$ cat config.mk
export PLATFORM = asap7
export DESIGN_NAME = fault_qualifier_flat
export DESIGN_NICKNAME = d
export VERILOG_FILES = /design/src/rtl/fault_qualifier_pkg.sv /design/src/rtl/fault_qualifier_if.sv /design/src/rtl/fault_qualifier_sync.sv /design/src/rtl/fault_qualifier.sv /design/src/flat_wrapper.sv
export SDC_FILE = /design/constraint.sdc
export NUM_CORES = 1
export LEC_CHECK = 0
export ABC_AREA = 1
export BUFFER_PORTS_ARGS = -buffer_cell BUFx2_ASAP7_75t_R
export CAP_MARGIN = 25
export CORE_ASPECT_RATIO = 0.9
export CORE_MARGIN = 1
export CORE_UTILIZATION = 40
export CORNER = WC
export CTS_CLUSTER_SIZE = 28
export DETAILED_ROUTE_END_ITERATION = 16
export MAX_ROUTING_LAYER = M5
export SETUP_SLACK_MARGIN = 15.0
export SYNTH_ARGS = -nofsm -noshare
export SYNTH_HDL_FRONTEND = slang
export SYNTH_SLANG_ARGS = --single-unit
$ cat constraint.sdc
# times in ps, capacitances in fF
create_clock -name clk -period 510 [get_ports clk]
set_clock_uncertainty 15 [all_clocks]
set_input_delay 51 -clock clk [delete_from_list [all_inputs] [get_ports clk]]
set_output_delay 51 -clock clk [all_outputs]
set_load 2 [all_outputs]
$ cat src/rtl/fault_qualifier_pkg.sv
// Shared types and constants for the fault qualifier slice.
// Holds the FSM state encoding, cause codes and a constant-width helper.
package fault_pkg;

   typedef enum logic [1:0] {
      IDLE,
      ARMING,
      FAULT,
      CLEARING
   } fault_state_t;

   localparam logic [1:0] CAUSE_NONE     = 2'b00;
   localparam logic [1:0] CAUSE_PERSIST  = 2'b01;
   localparam logic [1:0] CAUSE_INTERMIT = 2'b10;

   function automatic int unsigned max_u(input int unsigned a, input int unsigned b);
      return (a > b) ? a : b;
   endfunction

endpackage

$ cat src/rtl/fault_qualifier_if.sv
// Raw fault line in, qualified fault level, cause and glitch count out.
// The master side drives raw_fault; the slave side is the qualifier.
interface fault_qualifier_if #(
   parameter int unsigned GLITCH_LIMIT = 4
);
   localparam int unsigned GCW = $clog2(GLITCH_LIMIT + 1);

   logic           raw_fault;
   logic           true_fault;
   logic [1:0]     fault_cause;
   logic [GCW-1:0] glitch_count;

   modport master (
      output raw_fault,
      input  true_fault,
      input  fault_cause,
      input  glitch_count
   );

   modport slave (
      input  raw_fault,
      output true_fault,
      output fault_cause,
      output glitch_count
   );
endinterface

$ cat src/rtl/fault_qualifier_sync.sv
// Two-flop synchroniser for the asynchronous raw fault line.
// Kept as its own module so CDC tooling can recognise the crossing.
module fault_sync (
   input  logic clk,
   input  logic reset,
   input  logic d,
   output logic q
);
   logic meta;

   always_ff @(posedge clk or posedge reset) begin
      if (reset) begin
         meta <= 1'b0;
         q    <= 1'b0;
      end else begin
         meta <= d;
         q    <= meta;
      end
   end
endmodule

$ cat src/rtl/fault_qualifier.sv
// Debounces the synchronised fault line into true_fault and withdraws it after a clean period.
// Intermittent-fault detection (window timer + glitch counter) is built only with FAULT_GLITCH_DETECT_EN.
module fault_qualifier
   import fault_pkg::*;
#(
   parameter int unsigned DEBOUNCE_CYCLES = 16,
   parameter int unsigned CLEAR_CYCLES    = 64,
   parameter int unsigned GLITCH_LIMIT    = 4,
   parameter int unsigned WINDOW_CYCLES   = 1024
) (
   input logic              clk,
   input logic              reset,
   fault_qualifier_if.slave fq
);
   localparam int unsigned CNT_MAX = max_u(DEBOUNCE_CYCLES, CLEAR_CYCLES);
   localparam int unsigned CW      = $clog2(CNT_MAX + 1);
   localparam int unsigned GCW     = $clog2(GLITCH_LIMIT + 1);

   localparam logic [CW-1:0] DEB_C = CW'(DEBOUNCE_CYCLES);
   localparam logic [CW-1:0] CLR_C = CW'(CLEAR_CYCLES);
   localparam logic [CW-1:0] SAT_C = CW'(CNT_MAX);

   if (DEBOUNCE_CYCLES < 2 || CLEAR_CYCLES < 2 || GLITCH_LIMIT < 1 || WINDOW_CYCLES < 2) begin : g_bad_cfg
      $error("fault_qualifier: illegal parameter set");
   end

   logic          sync;
   fault_state_t  state;
   logic [CW-1:0] cnt;
   logic [CW-1:0] cnt_inc;
   logic          true_fault_q;
   logic [1:0]    cause_q;
   logic          glitch_trip;

   fault_sync u_sync (
      .clk   (clk),
      .reset (reset),
      .d     (fq.raw_fault),
      .q     (sync)
   );

   assign cnt_inc = (cnt == SAT_C) ? cnt : cnt + CW'(1);

   always_ff @(posedge clk or posedge reset) begin
      if (reset) begin
         state        <= IDLE;
         cnt          <= '0;
         true_fault_q <= 1'b0;
         cause_q      <= CAUSE_NONE;
      end else begin
         case (state)
            IDLE: begin
               if (sync) begin
                  state <= ARMING;
                  cnt   <= CW'(1);
               end
            end
            ARMING: begin
               if (sync) begin
                  if (cnt_inc == DEB_C) begin
                     state        <= FAULT;
                     cnt          <= '0;
                     true_fault_q <= 1'b1;
                     cause_q      <= CAUSE_PERSIST;
                  end else begin
                     cnt <= cnt_inc;
                  end
               end else if (glitch_trip) begin
                  state        <= FAULT;
                  cnt          <= '0;
                  true_fault_q <= 1'b1;
                  cause_q      <= CAUSE_INTERMIT;
               end else begin
                  state <= IDLE;
                  cnt   <= '0;
               end
            end
            FAULT: begin
               if (!sync) begin
                  state <= CLEARING;
                  cnt   <= CW'(1);
               end
            end
            CLEARING: begin
               // A re-assertion while clearing is a fault continuation, not a glitch; cause is kept.
               if (sync) begin
                  state <= FAULT;
                  cnt   <= '0;
               end else if (cnt_inc == CLR_C) begin
                  state        <= IDLE;
                  cnt          <= '0;
                  true_fault_q <= 1'b0;
                  cause_q      <= CAUSE_NONE;
               end else begin
                  cnt <= cnt_inc;
               end
            end
            default: begin
               state <= IDLE;
               cnt   <= '0;
            end
         endcase
      end
   end

`ifdef FAULT_GLITCH_DETECT_EN
   localparam int unsigned    WW       = $clog2(WINDOW_CYCLES);
   localparam logic [WW-1:0]  WIN_LAST = WW'(WINDOW_CYCLES - 1);
   localparam logic [GCW-1:0] GL_C     = GCW'(GLITCH_LIMIT);

   logic [WW-1:0]  win;
   logic [GCW-1:0] gc;
   logic [GCW-1:0] gc_inc;
   logic           glitch;
   logic           fault_entry;

   assign gc_inc      = gc + GCW'(1);
   assign glitch      = (state == ARMING) && !sync;
   assign glitch_trip = glitch && (gc_inc == GL_C);
   assign fault_entry = glitch_trip || ((state == ARMING) && sync && (cnt_inc == DEB_C));

   // Fault entry outranks a coincident wrap; both leave the count at zero.
   always_ff @(posedge clk or posedge reset) begin
      if (reset) begin
         win <= '0;
         gc  <= '0;
      end else if (fault_entry || (win == WIN_LAST)) begin
         win <= '0;
         gc  <= '0;
      end else begin
         win <= win + WW'(1);
         if (glitch) begin
            gc <= gc_inc;
         end
      end
   end

   assign fq.glitch_count = gc;
`else
   assign glitch_trip     = 1'b0;
   assign fq.glitch_count = '0;
`endif

   assign fq.true_fault  = true_fault_q;
   assign fq.fault_cause = cause_q;

endmodule

$ cat src/flat_wrapper.sv
// flat-port wrapper written by rule: the top's interface ports become plain ports
module fault_qualifier_flat import fault_pkg::*;
#(
   parameter int unsigned DEBOUNCE_CYCLES = 16,
   parameter int unsigned CLEAR_CYCLES    = 64,
   parameter int unsigned GLITCH_LIMIT    = 4,
   parameter int unsigned WINDOW_CYCLES   = 1024
)
  (clk, reset, fq_raw_fault, fq_true_fault, fq_fault_cause, fq_glitch_count);
  fault_qualifier_if #(.GLITCH_LIMIT(GLITCH_LIMIT)) fq_i ();
  input logic clk;
  input logic reset;
  input wire logic [$bits(fq_i.raw_fault)-1:0] fq_raw_fault;
  output wire logic [$bits(fq_i.true_fault)-1:0] fq_true_fault;
  output wire logic [$bits(fq_i.fault_cause)-1:0] fq_fault_cause;
  output wire logic [$bits(fq_i.glitch_count)-1:0] fq_glitch_count;
  assign fq_i.raw_fault = fq_raw_fault;
  assign fq_true_fault = fq_i.true_fault;
  assign fq_fault_cause = fq_i.fault_cause;
  assign fq_glitch_count = fq_i.glitch_count;
  fault_qualifier #(.DEBOUNCE_CYCLES(DEBOUNCE_CYCLES), .CLEAR_CYCLES(CLEAR_CYCLES), .GLITCH_LIMIT(GLITCH_LIMIT), .WINDOW_CYCLES(WINDOW_CYCLES)) u_core (.clk(clk), .reset(reset), .fq(fq_i));
endmodule
Word level (Yosys, flattened, before mapping)

Cells that the tools add are included.

$add $sub $neg: 1
Equality and inequality tests: 14
Mux-type cells: 24
Reductions and logical operators: 5

Operator list:

| kind                                                                    | number |
|---|---|
| 7-bit two-way mux                                                       | 7 |
| 7-bit one-hot mux with 4 select lines                                   | 1 |
| 2-bit two-way mux                                                       | 9 |
| 7-bit equality test, second input constant                              | 2 |
| 2-bit inequality test, second input constant                            | 4 |
| 2-bit one-hot mux with 4 select lines                                   | 1 |
| 7-bit by 1-bit adder with 7-bit output, second input constant           | 1 |
| 7-bit by 5-bit equality test with 1-bit output, second input constant   | 1 |
| 3-bit by 2-bit inequality test with 1-bit output, second input constant | 2 |
| 5-bit AND reduction                                                     | 1 |
| 2-bit equality test, second input constant                              | 2 |
| 1-bit two-way mux                                                       | 4 |
| 2-bit by 1-bit inequality test with 1-bit output, second input constant | 2 |
| 2-bit one-hot mux with 2 select lines                                   | 1 |
| 4-bit AND reduction                                                     | 1 |
| 2-bit by 1-bit equality test with 1-bit output, second input constant   | 1 |
| 2-bit logical NOT                                                       | 1 |
| 1-bit one-hot mux with 2 select lines                                   | 1 |
| 2-bit AND reduction                                                     | 1 |
| 2-bit nonzero test                                                      | 1 |

Bits in registers: 14
Input bits: 3
Output and inout port bits: 6
Word-level logic and storage cells: 50

Depth between registers and ports, before layout

Gate-level depths: netlist of the first run.

Depth in word-level cells: 6
Mapped depth: 8

Cells and area by module

A second synthesis of the first run with hierarchy kept.

Cells, all modules: 105
Area, all modules: 13.166 sq um

Modules (own cells, without submodules):

| module          | times used | cells an instance | area an instance (sq um) | seq. area each (sq um) |
|---|---|---|---|---|
| fault_qualifier | 1          | 99                | 12.145                   | 3.791 |
| fault_sync      | 1          | 6                 | 1.021                    | 0.758 |

Worst setup path before layout of the first run

No wires, ideal clock.

Path kind: flip-flop to flip-flop
Start: reg u_core.cnt[0]
End: reg u_core.state[1]
Setup time: 36.0 ps
Arrival time: 339.1 ps
Data required time: 459.0 ps
Setup slack: 119.9 ps
Stages on the path, launching flop included: 9
Path buffers: 0
Period minus slack after synthesis: 390.1 ps
Cells stage by stage: DFFASRHQNx1 NOR2x2 NAND2x2 NOR3x1 OAI21x1 OAI21x1 NAND2x1 OAI21x1 NAND2x1

Cells in the longest elaborated chain, start to end: 5
Elaborated cells on any way between the ends: 8
Classes of those cells: add/sub: 1; eq/ne: 5; mux: 1; reduce/logical: 1

RTL lines:

| what                                                                                  | line                                         | RTL |
|---|---|---|
| start: declaration                                                                    | fault_qualifier.sv:29                        | `logic [CW-1:0] cnt;` |
| start signal: assignment                                                              | fault_qualifier.sv:66                        | `cnt <= cnt_inc;` |
| start signal: assignment                                                              | fault_qualifier.sv:95                        | `cnt <= cnt_inc;` |
| 7-bit by 1-bit adder with 7-bit output or 7-bit equality test (tied branches)         | fault_qualifier.sv:42                        | `assign cnt_inc = (cnt == SAT_C) ? cnt : cnt + CW'(1);` |
| 7-bit two-way mux (*)                                                                 | fault_qualifier.sv:42                        |  |
| 7-bit by 5-bit equality test with 1-bit output or 7-bit equality test (tied branches) | fault_qualifier.sv:60, fault_qualifier.sv:89 |  |
| 3-bit by 2-bit inequality test with 1-bit output (no line)                            | --                                           |  |
| 4-bit AND reduction (no line) (*)                                                     | --                                           |  |
| end signal: assignment                                                                | fault_qualifier.sv:46                        | `state <= IDLE;` |
| end signal: assignment                                                                | fault_qualifier.sv:61                        | `state <= FAULT;` |
| end signal: assignment                                                                | fault_qualifier.sv:69                        | `state <= FAULT;` |
| end: declaration                                                                      | fault_qualifier.sv:28                        | `fault_state_t state;` |

Mark *: on every way between the ends. The rest lies on a longest branch, timed or not.
A chain may end at the register's enable or synchronous reset.

Worst setup path in the final report of the first run

Start: reg u_core.cnt[0]
End: reg u_core.state[0]

The elaborated chain is that of the path after synthesis.

==> metrics.md, run 1 <==
| Metric | Value |
|---|---|
| Num CTS Buffers | `3` |
| Synth cell types | `26` |
| H-Tree Depth | `1` |
| Core outline area | `27.8 um^2` |
| Critical Path RT | `527 ps` |
| GRT overflow | `0` |
| Post-Route WL | `180 um` |
| Multi-input gate area | `5.83 um^2` |
| Worst-path maximum fanout | `5` |
| GPL Wtd Cong | `0.496` |
| Share of layout cells above drive strength 1 | `0.189` |
| Final period util | `0.805` |
| Syn avg cell area | `0.125 um^2` |
| Endpoints failing hold | `0` |
| Final-layout fill cell count | `159` |
| Total power | `60.6 uW` |
| Layout Area Growth over Synthesis | `14.4%` |
| Post-CTS resize count | `0` |
| Min cycle time layout | `410 ps` |
| Number of diodes | `0` |
| Global Route Usage Sum | `0.0580` |
| Slowest stage delay, CP | `120 ps` |
| Total number of vias | `756` |
| Yosys top cell area share | `0.379` |
| Die area | `56.0 um^2` |
| Yosys reg bits | `12` |
| DRT antenna net count | `0` |
| Worst EP arrival | `428 ps` |
| Horiz. Die Dim | `7.78 um` |
| Sink Count | `12` |
| Largest delay share family, worst path | `simple AND/OR/NAND/NOR gates` |
| Stages on the worst setup path | `7` |
| Num ports | `9` |
| Synth area leaders | `DFFASRHQNx1, INVx1, OAI21x1, NAND2x1, NOR2x1` |
| Slew @ Worst Pin | `159 ps` |
| WL/cell | `1.22 um` |
| Pwr/cell area | `4410 nW/um^2` |
| Initial DRC Count | `4` |
| Crit path max-delay cell type | `DFFASRHQNx1` |
| Post-DR vias/cell | `5.14` |
| First-pass GRT wire length | `304 um` |
| Hpwl dp | `145 um` |
| Vias in the first global route | `750` |
| CP dominant cell by count | `OAI21x1` |
| Row cnt | `18` |
| Final Max Tran Viols | `0` |
| Sum of negative setup slack | `0 ps` |
| CP Class | `register to register` |
| Nets@finish | `116` |
| Fmax | `2440 MHz` |
| P_leak | `123 nW` |
| Maxcap violations | `0` |
| HP Class | `input pin to asynchronous set/reset pin` |
| Peak VDD IR | `1870 uV` |
| R2r setup slk | `100 ps` |
| Synth area leader | `DFFASRHQNx1` |
| Worst-Skew Late Latency | `59 ps` |
| RSZ-0062 raised after global routing | `false` |
| Chip height | `7.20 um` |
| Drt drc | `0` |
| Bufs on Longest Clock Path | `2` |
| # setup viols final | `0` |
| Cell area after synthesis | `12.0 um^2` |
| Critical path buffer and inverter count | `0` |
| Nature of the critical path endpoint | `register` |
| Startpoint types | `register` |
| Headroom to the max-slew limit | `0.503` |
| Sequential fraction of the synthesis area | `0.379` |
| Fraction of registers with async set/reset | `1.00` |
| Initial Utilization | `0.432` |
| Post-synth top cells | `INVx1, DFFASRHQNx1, BUFx2, NAND2x1, OAI21x1` |
| I/O Buffers | `4` |
| CP Cell Sequence | `NOR2x2, NAND2x2, NOR3x1, OAI21x1, OAI21x1, NAND2x1, OA21x2` |
| Root buf cell | `BUFx2` |
| Final setup margin | `99.5 ps` |
| Largest net degree at the start of global routing | `13` |
| Clk slew on worst S/H paths | `33 ps` |
| FF+latch area | `4.55 um^2` |
| Top_reg_cell synth | `DFFASRHQNx1` |
| Outcome | `complete, no violations` |
| DR pass1 iterations | `3` |
| Worst-case reg-to-reg path depth | `7` |
| Post-placement setup slack | `101 ps` |
| Most common cell in the netlist | `INVx1` |
| Synth warn | `1` |
| Final core utilization | `0.494` |
| CTS tree | `done` |
| Number of cells produced by synthesis | `96` |
-- stage by stage --
stage / hold slack (ps) / cells / instance area (um^2)
CTS: 11.4 / 147 / 13.7
finish: 10.0 / 147 / 13.7
detailed placement: 43.8 / 142 / 13.4
global placement: 43.0 / 142 / 13.4
global route: 13.2 / 147 / 13.7
floorplan: 17.1 / 110 / 12.6
-- repair_timing --
action / CTS / global route
setup buffers: 0 / 0
endpoints found under the hold margin: 1 / 0
hold buffers: 2 / 0
-- cells in the final DEF (no fill, tap or decap), drive strengths merged --
cell,n
NAND3,2
AOI21,3
OAI21,8
INV,22
TIEHI,12
AND2,5
AO22,2
XNOR2,1
TIELO,4
AOI22,1
NOR3,1
BUF,9
AND3,2
OR2,1
NAND2,9
AO21,1
OR4,1
AOI211,1
XOR2,2
DFFASRHQN,12
OA21,1
NOR2,8
AO32,3
-- sequential cells by signal (all words and copies together) (netlist names) --
register and count:
u_core.fq.fault_cause 1, u_core.u_sync.meta 1, u_core.u_sync.q 1, u_core.cnt 7, u_core.state 2
-- kinds of logic after synthesis --
logic type,Yosys count,synth area share
xor gates and xnor gates,3,0.0413
DFF,12,0.379
and+or+nand+nor,29,0.244
buffers and inverters,30,0.129
AOI/OAI and AO/OA,20,0.200
other,2,0.00728
-- layout make-up --
class / instances / share of cell area
Multi-Input combinational cell: 52 / 0.424
Sequential cell: 12 / 0.331
Tap cell: 36 / 0.0764
Inverter: 22 / 0.0700
Tie cell: 16 / 0.0509
Timing Repair Buffer: 6 / 0.0318
Clock buffer: 3 / 0.0159
-- worst paths after layout --
| path | start | end |
|---|---|---|
| worst max-delay path | u_core.cnt[0] | u_core.state[0] |
| worst min-delay path | reset | u_core.u_sync.meta |
| worst max register to register | u_core.cnt[0] | u_core.state[0] |
| worst min register to register | u_core.u_sync.meta | u_core.u_sync.q |
| max in group asynchronous | reset | u_core.cnt[4] |
| min in group clk | fq_raw_fault | u_core.u_sync.meta |
-- layer usage --
metal	vias to the layer above	routed length [um]	GRT usage
M4	6	13	0.0151
M2	415	76	0.0975
M3	30	85	0.0875
M6	0	0	-
M7	-	0	-
M5	0	4	0.0174
M1	305	-	-
-- report_power, final --
part / internal [mW] / total, mW / switching (mW)
Sequential: 0.0209 / 0.0269 / 0.00599
Clock: 0.00472 / 0.0114 / 0.00664
Combinational: 0.00895 / 0.0223 / 0.0133
Total: 0.0345 / 0.0606 / 0.0259
(Power assumes the default switching activity.)
==> run 2: changes to the inputs <==
clock period = 416 ps   (was 510 ps; I/O delays follow)
==> run 2 against run 1 <==
Against the previous run: the run now ends with hold timing unresolved; global-route usage up 0.24 points; power grew 27%; worst setup slack got worse by 74 ps; via count grew 2.0%; final cell count rose by 2.7%; first-iteration DRC count rose to 7.0 times the previous value; final area rose by 2.1%; core utilization is 1.0 points higher; register-to-register slack got worse by 74 ps; combinational power rose by 49%; highest routed layer unchanged.
==> metrics.md, run 2 (synthesis gave the netlist of run 1 again) <==
| Metric | Value |
|---|---|
| Outcome | `finished with violations` |
| Failing checks | `hold timing` |
| Stages on the worst setup path | `8` |
| Share of layout cells above drive strength 1 | `0.217` |
| Int Power | `44.7 uW` |
| FF+latch area | `4.55 um^2` |
| Max reg flops | `7` |
| Global Route Usage Sum | `0.0604` |
| Vias in the first global route | `769` |
| Post-DR vias/cell | `5.11` |
| Post-CTS Setup Bufs | `0` |
| Endpoints failing hold | `3` |
| Chip height | `7.20 um` |
| WL M3 | `89 um` |
| Die area | `56.0 um^2` |
| Comb pwr share | `0.432` |
| R2r setup slk | `26 ps` |
| Sum of negative setup slack | `0 ps` |
| CP Cell Sequence | `NOR2x2, NAND2x2, XOR2x1, OAI21x1, OAI21x1, NAND2x1, OAI21x1, NAND2x1` |
| First-pass GRT wire length | `324 um` |
| WL/cell | `1.17 um` |
| Post-Route WL | `176 um` |
| Root buf cell | `BUFx2` |
| Critical path buffer and inverter count | `0` |
| Initial DRC Count | `28` |
| P_leak | `128 nW` |
| Final period util | `0.939` |
| CP dominant cell by count | `OAI21x1` |
| Post-CTS resize count | `0` |
| # setup viols final | `0` |
| GR Util M2 | `0.102` |
| Core outline area | `27.8 um^2` |
| Crit path from | `u_core.cnt[1]` |
| Min cycle time layout | `390 ps` |
| DRT antenna net count | `0` |
| Num ports | `9` |
| Worst-case reg-to-reg path depth | `8` |
| Hold_ws | `-0.350 ps` |
| NetSw | `32.1 uW` |
| Critical Path RT | `433 ps` |
| Worst-Skew Late Latency | `59 ps` |
| Slew @ Worst Pin | `155 ps` |
| Drt drc | `0` |
| Sink Count | `12` |
| H-Tree Depth | `1` |
| Largest register by flop count | `u_core.cnt` |
| HP Class | `input pin to asynchronous set/reset pin` |
| Nature of the critical path endpoint | `register` |
| Clk slew on worst S/H paths | `33 ps` |
| Crit path max-delay cell type | `DFFASRHQNx1` |
| WL M4 | `11 um` |
| Layout Area Growth over Synthesis | `16.9%` |
| Largest delay share family, worst path | `flip-flops` |
| Most frequent cells in the layout | `INVx1, BUFx2, DFFASRHQNx1, TIEHIx1` |
| Total number of vias | `771` |
| RSZ-0062 raised after global routing | `true` |
| CP Class | `register to register` |
| Final Max Tran Viols | `0` |
| Initial Utilization | `0.432` |
| GR Layer Usage M4 | `0.0159` |
| Peak VDD IR | `1700 uV` |
| Number of diodes | `0` |
| Layer with the highest usage | `M2` |
| DRT M2 WL | `73 um` |
| M3 Use GR | `0.0940` |
| Largest net degree at the start of global routing | `13` |
| Biggest regs | `u_core.cnt x7, u_core.state x2` |
| Hpwl dp | `148 um` |
| Pwr/cell area | `5470 nW/um^2` |
| Slowest stage delay, CP | `115 ps` |
| Headroom to the max-slew limit | `0.515` |
| Sw frac | `0.417` |
| Nets@finish | `120` |
| CTS tree | `done` |
| Final-layout fill cell count | `147` |
| Row cnt | `18` |
| Reg-to-reg critical path startpoint | `u_core.cnt[1]` |
| Horiz. Die Dim | `7.78 um` |
| Num CTS Buffers | `3` |
| Bufs on Longest Clock Path | `2` |
| DR pass1 iterations | `2` |
| GPL Wtd Cong | `0.498` |
| Worst EP arrival | `407 ps` |
| Fmax | `2560 MHz` |
| GRT overflow | `0` |
| Maxcap violations | `0` |
| I/O Buffers | `4` |
| RR Endpoint | `u_core.state[1]` |
| Most common cell after layout, fill and taps aside | `INVx1` |
| Worst Setup EP | `u_core.state[1]` |
| Multi-input gate area | `5.83 um^2` |
| Worst-path maximum fanout | `5` |
| Clock power frac | `0.182` |
| Startpoint types | `register` |
| Sequential share of power | `0.387` |
run 2: cell count changes in the layout (fill, tap and decap cells not counted):
cell   change
BUFx2      +4
run 2: what timing repair did:
item / 4_1_cts / 5_1_grt
hold buffers: 2 / 0
setup endpoints to repair: 0 / 2
endpoints found under the hold margin: 1 / 0
run 2: metrics by stage:
step | area (um^2) | power [mW] | instances | setup slack, ps | util
6_report | 14.0 | 0.0768 | 151 | 25.6 | 0.505
5_1_grt | 14.0 | 0.0807 | 151 | 6.28 | 0.505
4_1_cts | 14.0 | 0.0777 | 151 | 24.0 | 0.505
3_5_place_dp | 13.7 | 0.0634 | 146 | 26.1 | 0.492
3_3_place_gp | 13.7 | 0.0631 | 146 | 35.5 | 0.492
2_1_floorplan | 12.6 | 0.0589 | 110 | 25.9 | -
run 2: worst min-delay path by stage:
stage	end	startpoint	cells past startpoint	slack, ps
2_1_floorplan	u_core.u_sync.meta	fq_raw_fault	0	8
3_3_place_gp	u_core.u_sync.meta	fq_raw_fault	1	34
3_5_place_dp	u_core.u_sync.meta	fq_raw_fault	1	33
4_1_cts	u_core.u_sync.q	reset	2	2
5_1_grt	u_core.state[0]	reset	2	5
6_report	u_core.u_sync.q	reset	2	-0.3
run 2: per-layer routing:
| layer | vias up | part of all wire |
|---|---|---|
| M7 | - | 0 |
| M6 | 0 | 0 |
| M3 | 26 | 0.51 |
| M5 | 0 | 0.011 |
| M1 | 313 | - |
| M4 | 3 | 0.063 |
| M2 | 429 | 0.41 |
run 2: power groups by stage:
stage | combinational (mW) | clock [mW] | sequential, mW
final | 0.0332 | 0.0140 | 0.0297
after global routing | 0.0354 | 0.0151 | 0.0301
after CTS | 0.0334 | 0.0145 | 0.0298
after detailed placement | 0.0331 | 0 | 0.0304
after global placement | 0.0329 | 0 | 0.0302
after floorplan | 0.0263 | 0 | 0.0326
run 2: area by class of cell:
type | count | area share
Tie cell | 16 | 0.0498
Multi-Input combinational cell | 52 | 0.415
Sequential cell | 12 | 0.324
Clock buffer | 3 | 0.0156
Tap cell | 36 | 0.0748
Timing Repair Buffer | 10 | 0.0519
Inverter | 22 | 0.0685
run 2: worst reg2reg max path, stage delays in order (launching register included):
cell and delay (ps):
DFFASRHQNx1 115, NOR2x2 35, NAND2x2 32, XOR2x1 50, OAI21x1 26, OAI21x1 26, NAND2x1 26, OAI21x1 20
NAND2x1 20
==> run 3: changes to the inputs <==
REMOVE_ABC_BUFFERS = 1   (was default)
==> run 3 against run 2 <==
Against the previous run: power rose by 11%; the run now ends clean; combinational power rose by 3%; global-route usage fell by 0.19 points; flip-flop and latch count did not move; worst setup slack improved by 2.6 ps; clock power rose by 53%; critical path depth fell by 1; critical path type unchanged; final area rose by 3.3%; first-iteration DRC count fell by 21%; hold slack improved by 13 ps.
==> metrics.md, run 3 (synthesis gave the netlist of run 1 again) <==
| Metric | Value |
|---|---|
| Global Route Usage Sum | `0.0585` |
| DRT M2 WL | `79 um` |
| Worst-case reg-to-reg path depth | `7` |
| Root buf cell | `BUFx2` |
| Comb pwr share | `0.400` |
| Number of diodes | `0` |
| Initial DRC Count | `22` |
| Biggest regs | `u_core.cnt x7, u_core.state x2` |
| Sequential share of power | `0.349` |
| Reg-to-reg critical path startpoint | `u_core.cnt[1]` |
| RSZ-0062 raised after global routing | `true` |
| GRT overflow | `0` |
| CP Class | `register to register` |
| Critical Path RT | `437 ps` |
| Clk slew on worst S/H paths | `36 ps` |
| # setup viols final | `0` |
| Total number of vias | `773` |
| Most frequent cells in the layout | `INVx1, BUFx2, DFFASRHQNx1, TIEHIx1` |
| Placed Cells incl. Taps | `147` |
| Row cnt | `18` |
| CP Cell Sequence | `NOR2x2, NAND2x2, XOR2x1, OAI21x1, OAI21x1, NAND2x1, OA21x2` |
| DR pass1 iterations | `2` |
| Fmax | `2580 MHz` |
| Int Power | `51.6 uW` |
| RR Endpoint | `u_core.state[0]` |
| Worst-path maximum fanout | `5` |
| I/O Buffers | `4` |
| Sw frac | `0.393` |
| Clock power frac | `0.252` |
| Worst EP arrival | `409 ps` |
| Horiz. Die Dim | `7.78 um` |
| R2r setup slk | `28 ps` |
| NetSw | `33.5 uW` |
| H-Tree Depth | `1` |
| Die area | `56.0 um^2` |
| Max reg flops | `7` |
| Maxcap violations | `0` |
| Final period util | `0.932` |
| Peak VDD IR | `2420 uV` |
| WL M3 | `83 um` |
| Post-Route WL | `180 um` |
| Largest delay share family, worst path | `flip-flops` |
| Hpwl dp | `142 um` |
| Post-DR vias/cell | `4.96` |
| HP Class | `input pin to register` |
| Layout Area Growth over Synthesis | `20.8%` |
| Slew @ Worst Pin | `156 ps` |
| Layout Cells excl Fill | `156` |
| Nets@finish | `124` |
| Sink Count | `12` |
| Final Max Tran Viols | `0` |
| Bufs on Longest Clock Path | `2` |
| P_leak | `137 nW` |
| Hold Crit Start | `fq_raw_fault` |
| Largest net degree at the start of global routing | `13` |
| CP dominant cell by count | `OAI21x1` |
| Share of layout cells above drive strength 1 | `0.250` |
| WL M4 | `11 um` |
| WHS Path Cells | `3` |
| Num CTS Buffers | `3` |
| Num ports | `9` |
| Pwr/cell area | `5880 nW/um^2` |
| Hold endpoint | `u_core.u_sync.meta` |
| CTS tree | `done` |
| Initial Utilization | `0.432` |
| Critical path buffer and inverter count | `0` |
| Crit path max-delay cell type | `DFFASRHQNx1` |
| Worst-Skew Late Latency | `62 ps` |
| Uppermost layer routed | `M5` |
| DRT antenna net count | `0` |
| Endpoints failing hold | `0` |
| Largest register by flop count | `u_core.cnt` |
| Chip height | `7.20 um` |
| Sum of negative setup slack | `0 ps` |
| Headroom to the max-slew limit | `0.511` |
| Vias in the first global route | `724` |
| Startpoint types | `register` |
| Outcome | `complete, no violations` |
| Hold_ws | `13.0 ps` |
| Most common cell after layout, fill and taps aside | `INVx1` |
| Slowest stage delay, CP | `117 ps` |
| Nature of the critical path endpoint | `register` |
| GPL Wtd Cong | `0.518` |
| Min cycle time layout | `388 ps` |
| Core outline area | `27.8 um^2` |
| WL/cell | `1.15 um` |
| First-pass GRT wire length | `303 um` |
| Drt drc | `0` |
==> run 3: per-stage QoR <==
stage	worst slack [ps]	area [um^2]	power [mW]	util
2_1_floorplan	25.9	12.0	0.0566	-
3_3_place_gp	34.3	13.7	0.0632	0.494
3_5_place_dp	30.6	13.7	0.0632	0.494
4_1_cts	28.3	14.4	0.0851	0.516
5_1_grt	13.2	14.5	0.0890	0.521
6_report	28.2	14.5	0.0852	0.521
==> run 3: power by group through the flow <==
stage	combinational, mW	sequential, mW	clock, mW
floorplan	0.0240	0.0326	0
global placement	0.0329	0.0303	0
detailed placement	0.0328	0.0304	0
CTS	0.0332	0.0298	0.0221
global route	0.0359	0.0300	0.0231
finish	0.0341	0.0297	0.0214
==> run 3: how the worst max path moves through the flow <==
stage                             start              end  slack (ps)  cells after the start
after global placement    u_core.cnt[1]  u_core.state[1]          34                      8
after CTS                 u_core.cnt[1]  u_core.state[0]          28                      7
after floorplan           u_core.cnt[0]  u_core.state[1]          26                      8
after global routing      u_core.cnt[1]  u_core.state[1]          13                      8
after detailed placement  u_core.cnt[1]  u_core.state[1]          31                      8
final                     u_core.cnt[1]  u_core.state[0]          28                      7
==> run 3: timing repair <==
item | CTS | global route
gates resized for setup | 0 | 0
endpoints found under the setup margin | 0 | 3
setup buffers | 0 | 2
endpoints found under the hold margin | 13 | 0
hold buffers | 3 | 0
==> run 3: routing by layer <==
| metal | global-route usage | up-vias |
|---|---|---|
| M6 | - | 0 |
| M5 | 0.0214 | 0 |
| M1 | - | 323 |
| M7 | - | - |
| M2 | 0.104 | 412 |
| M4 | 0.0136 | 10 |
| M3 | 0.0822 | 28 |
==> run 3: area by class of cell <==
cell class	instances	area (um^2)
fillers	152	13.3
multi-input cells	52	5.83
flip-flops and latches	12	4.55
well taps	36	1.05
repair buffers	14	1.02
inverters	22	0.962
tie cells	16	0.700
clock buffers	4	0.394
==> run 3: tightest hold or removal path: stages <==
cell and delay [ps]:
BUFx2 23, BUFx2 26, BUFx2 26
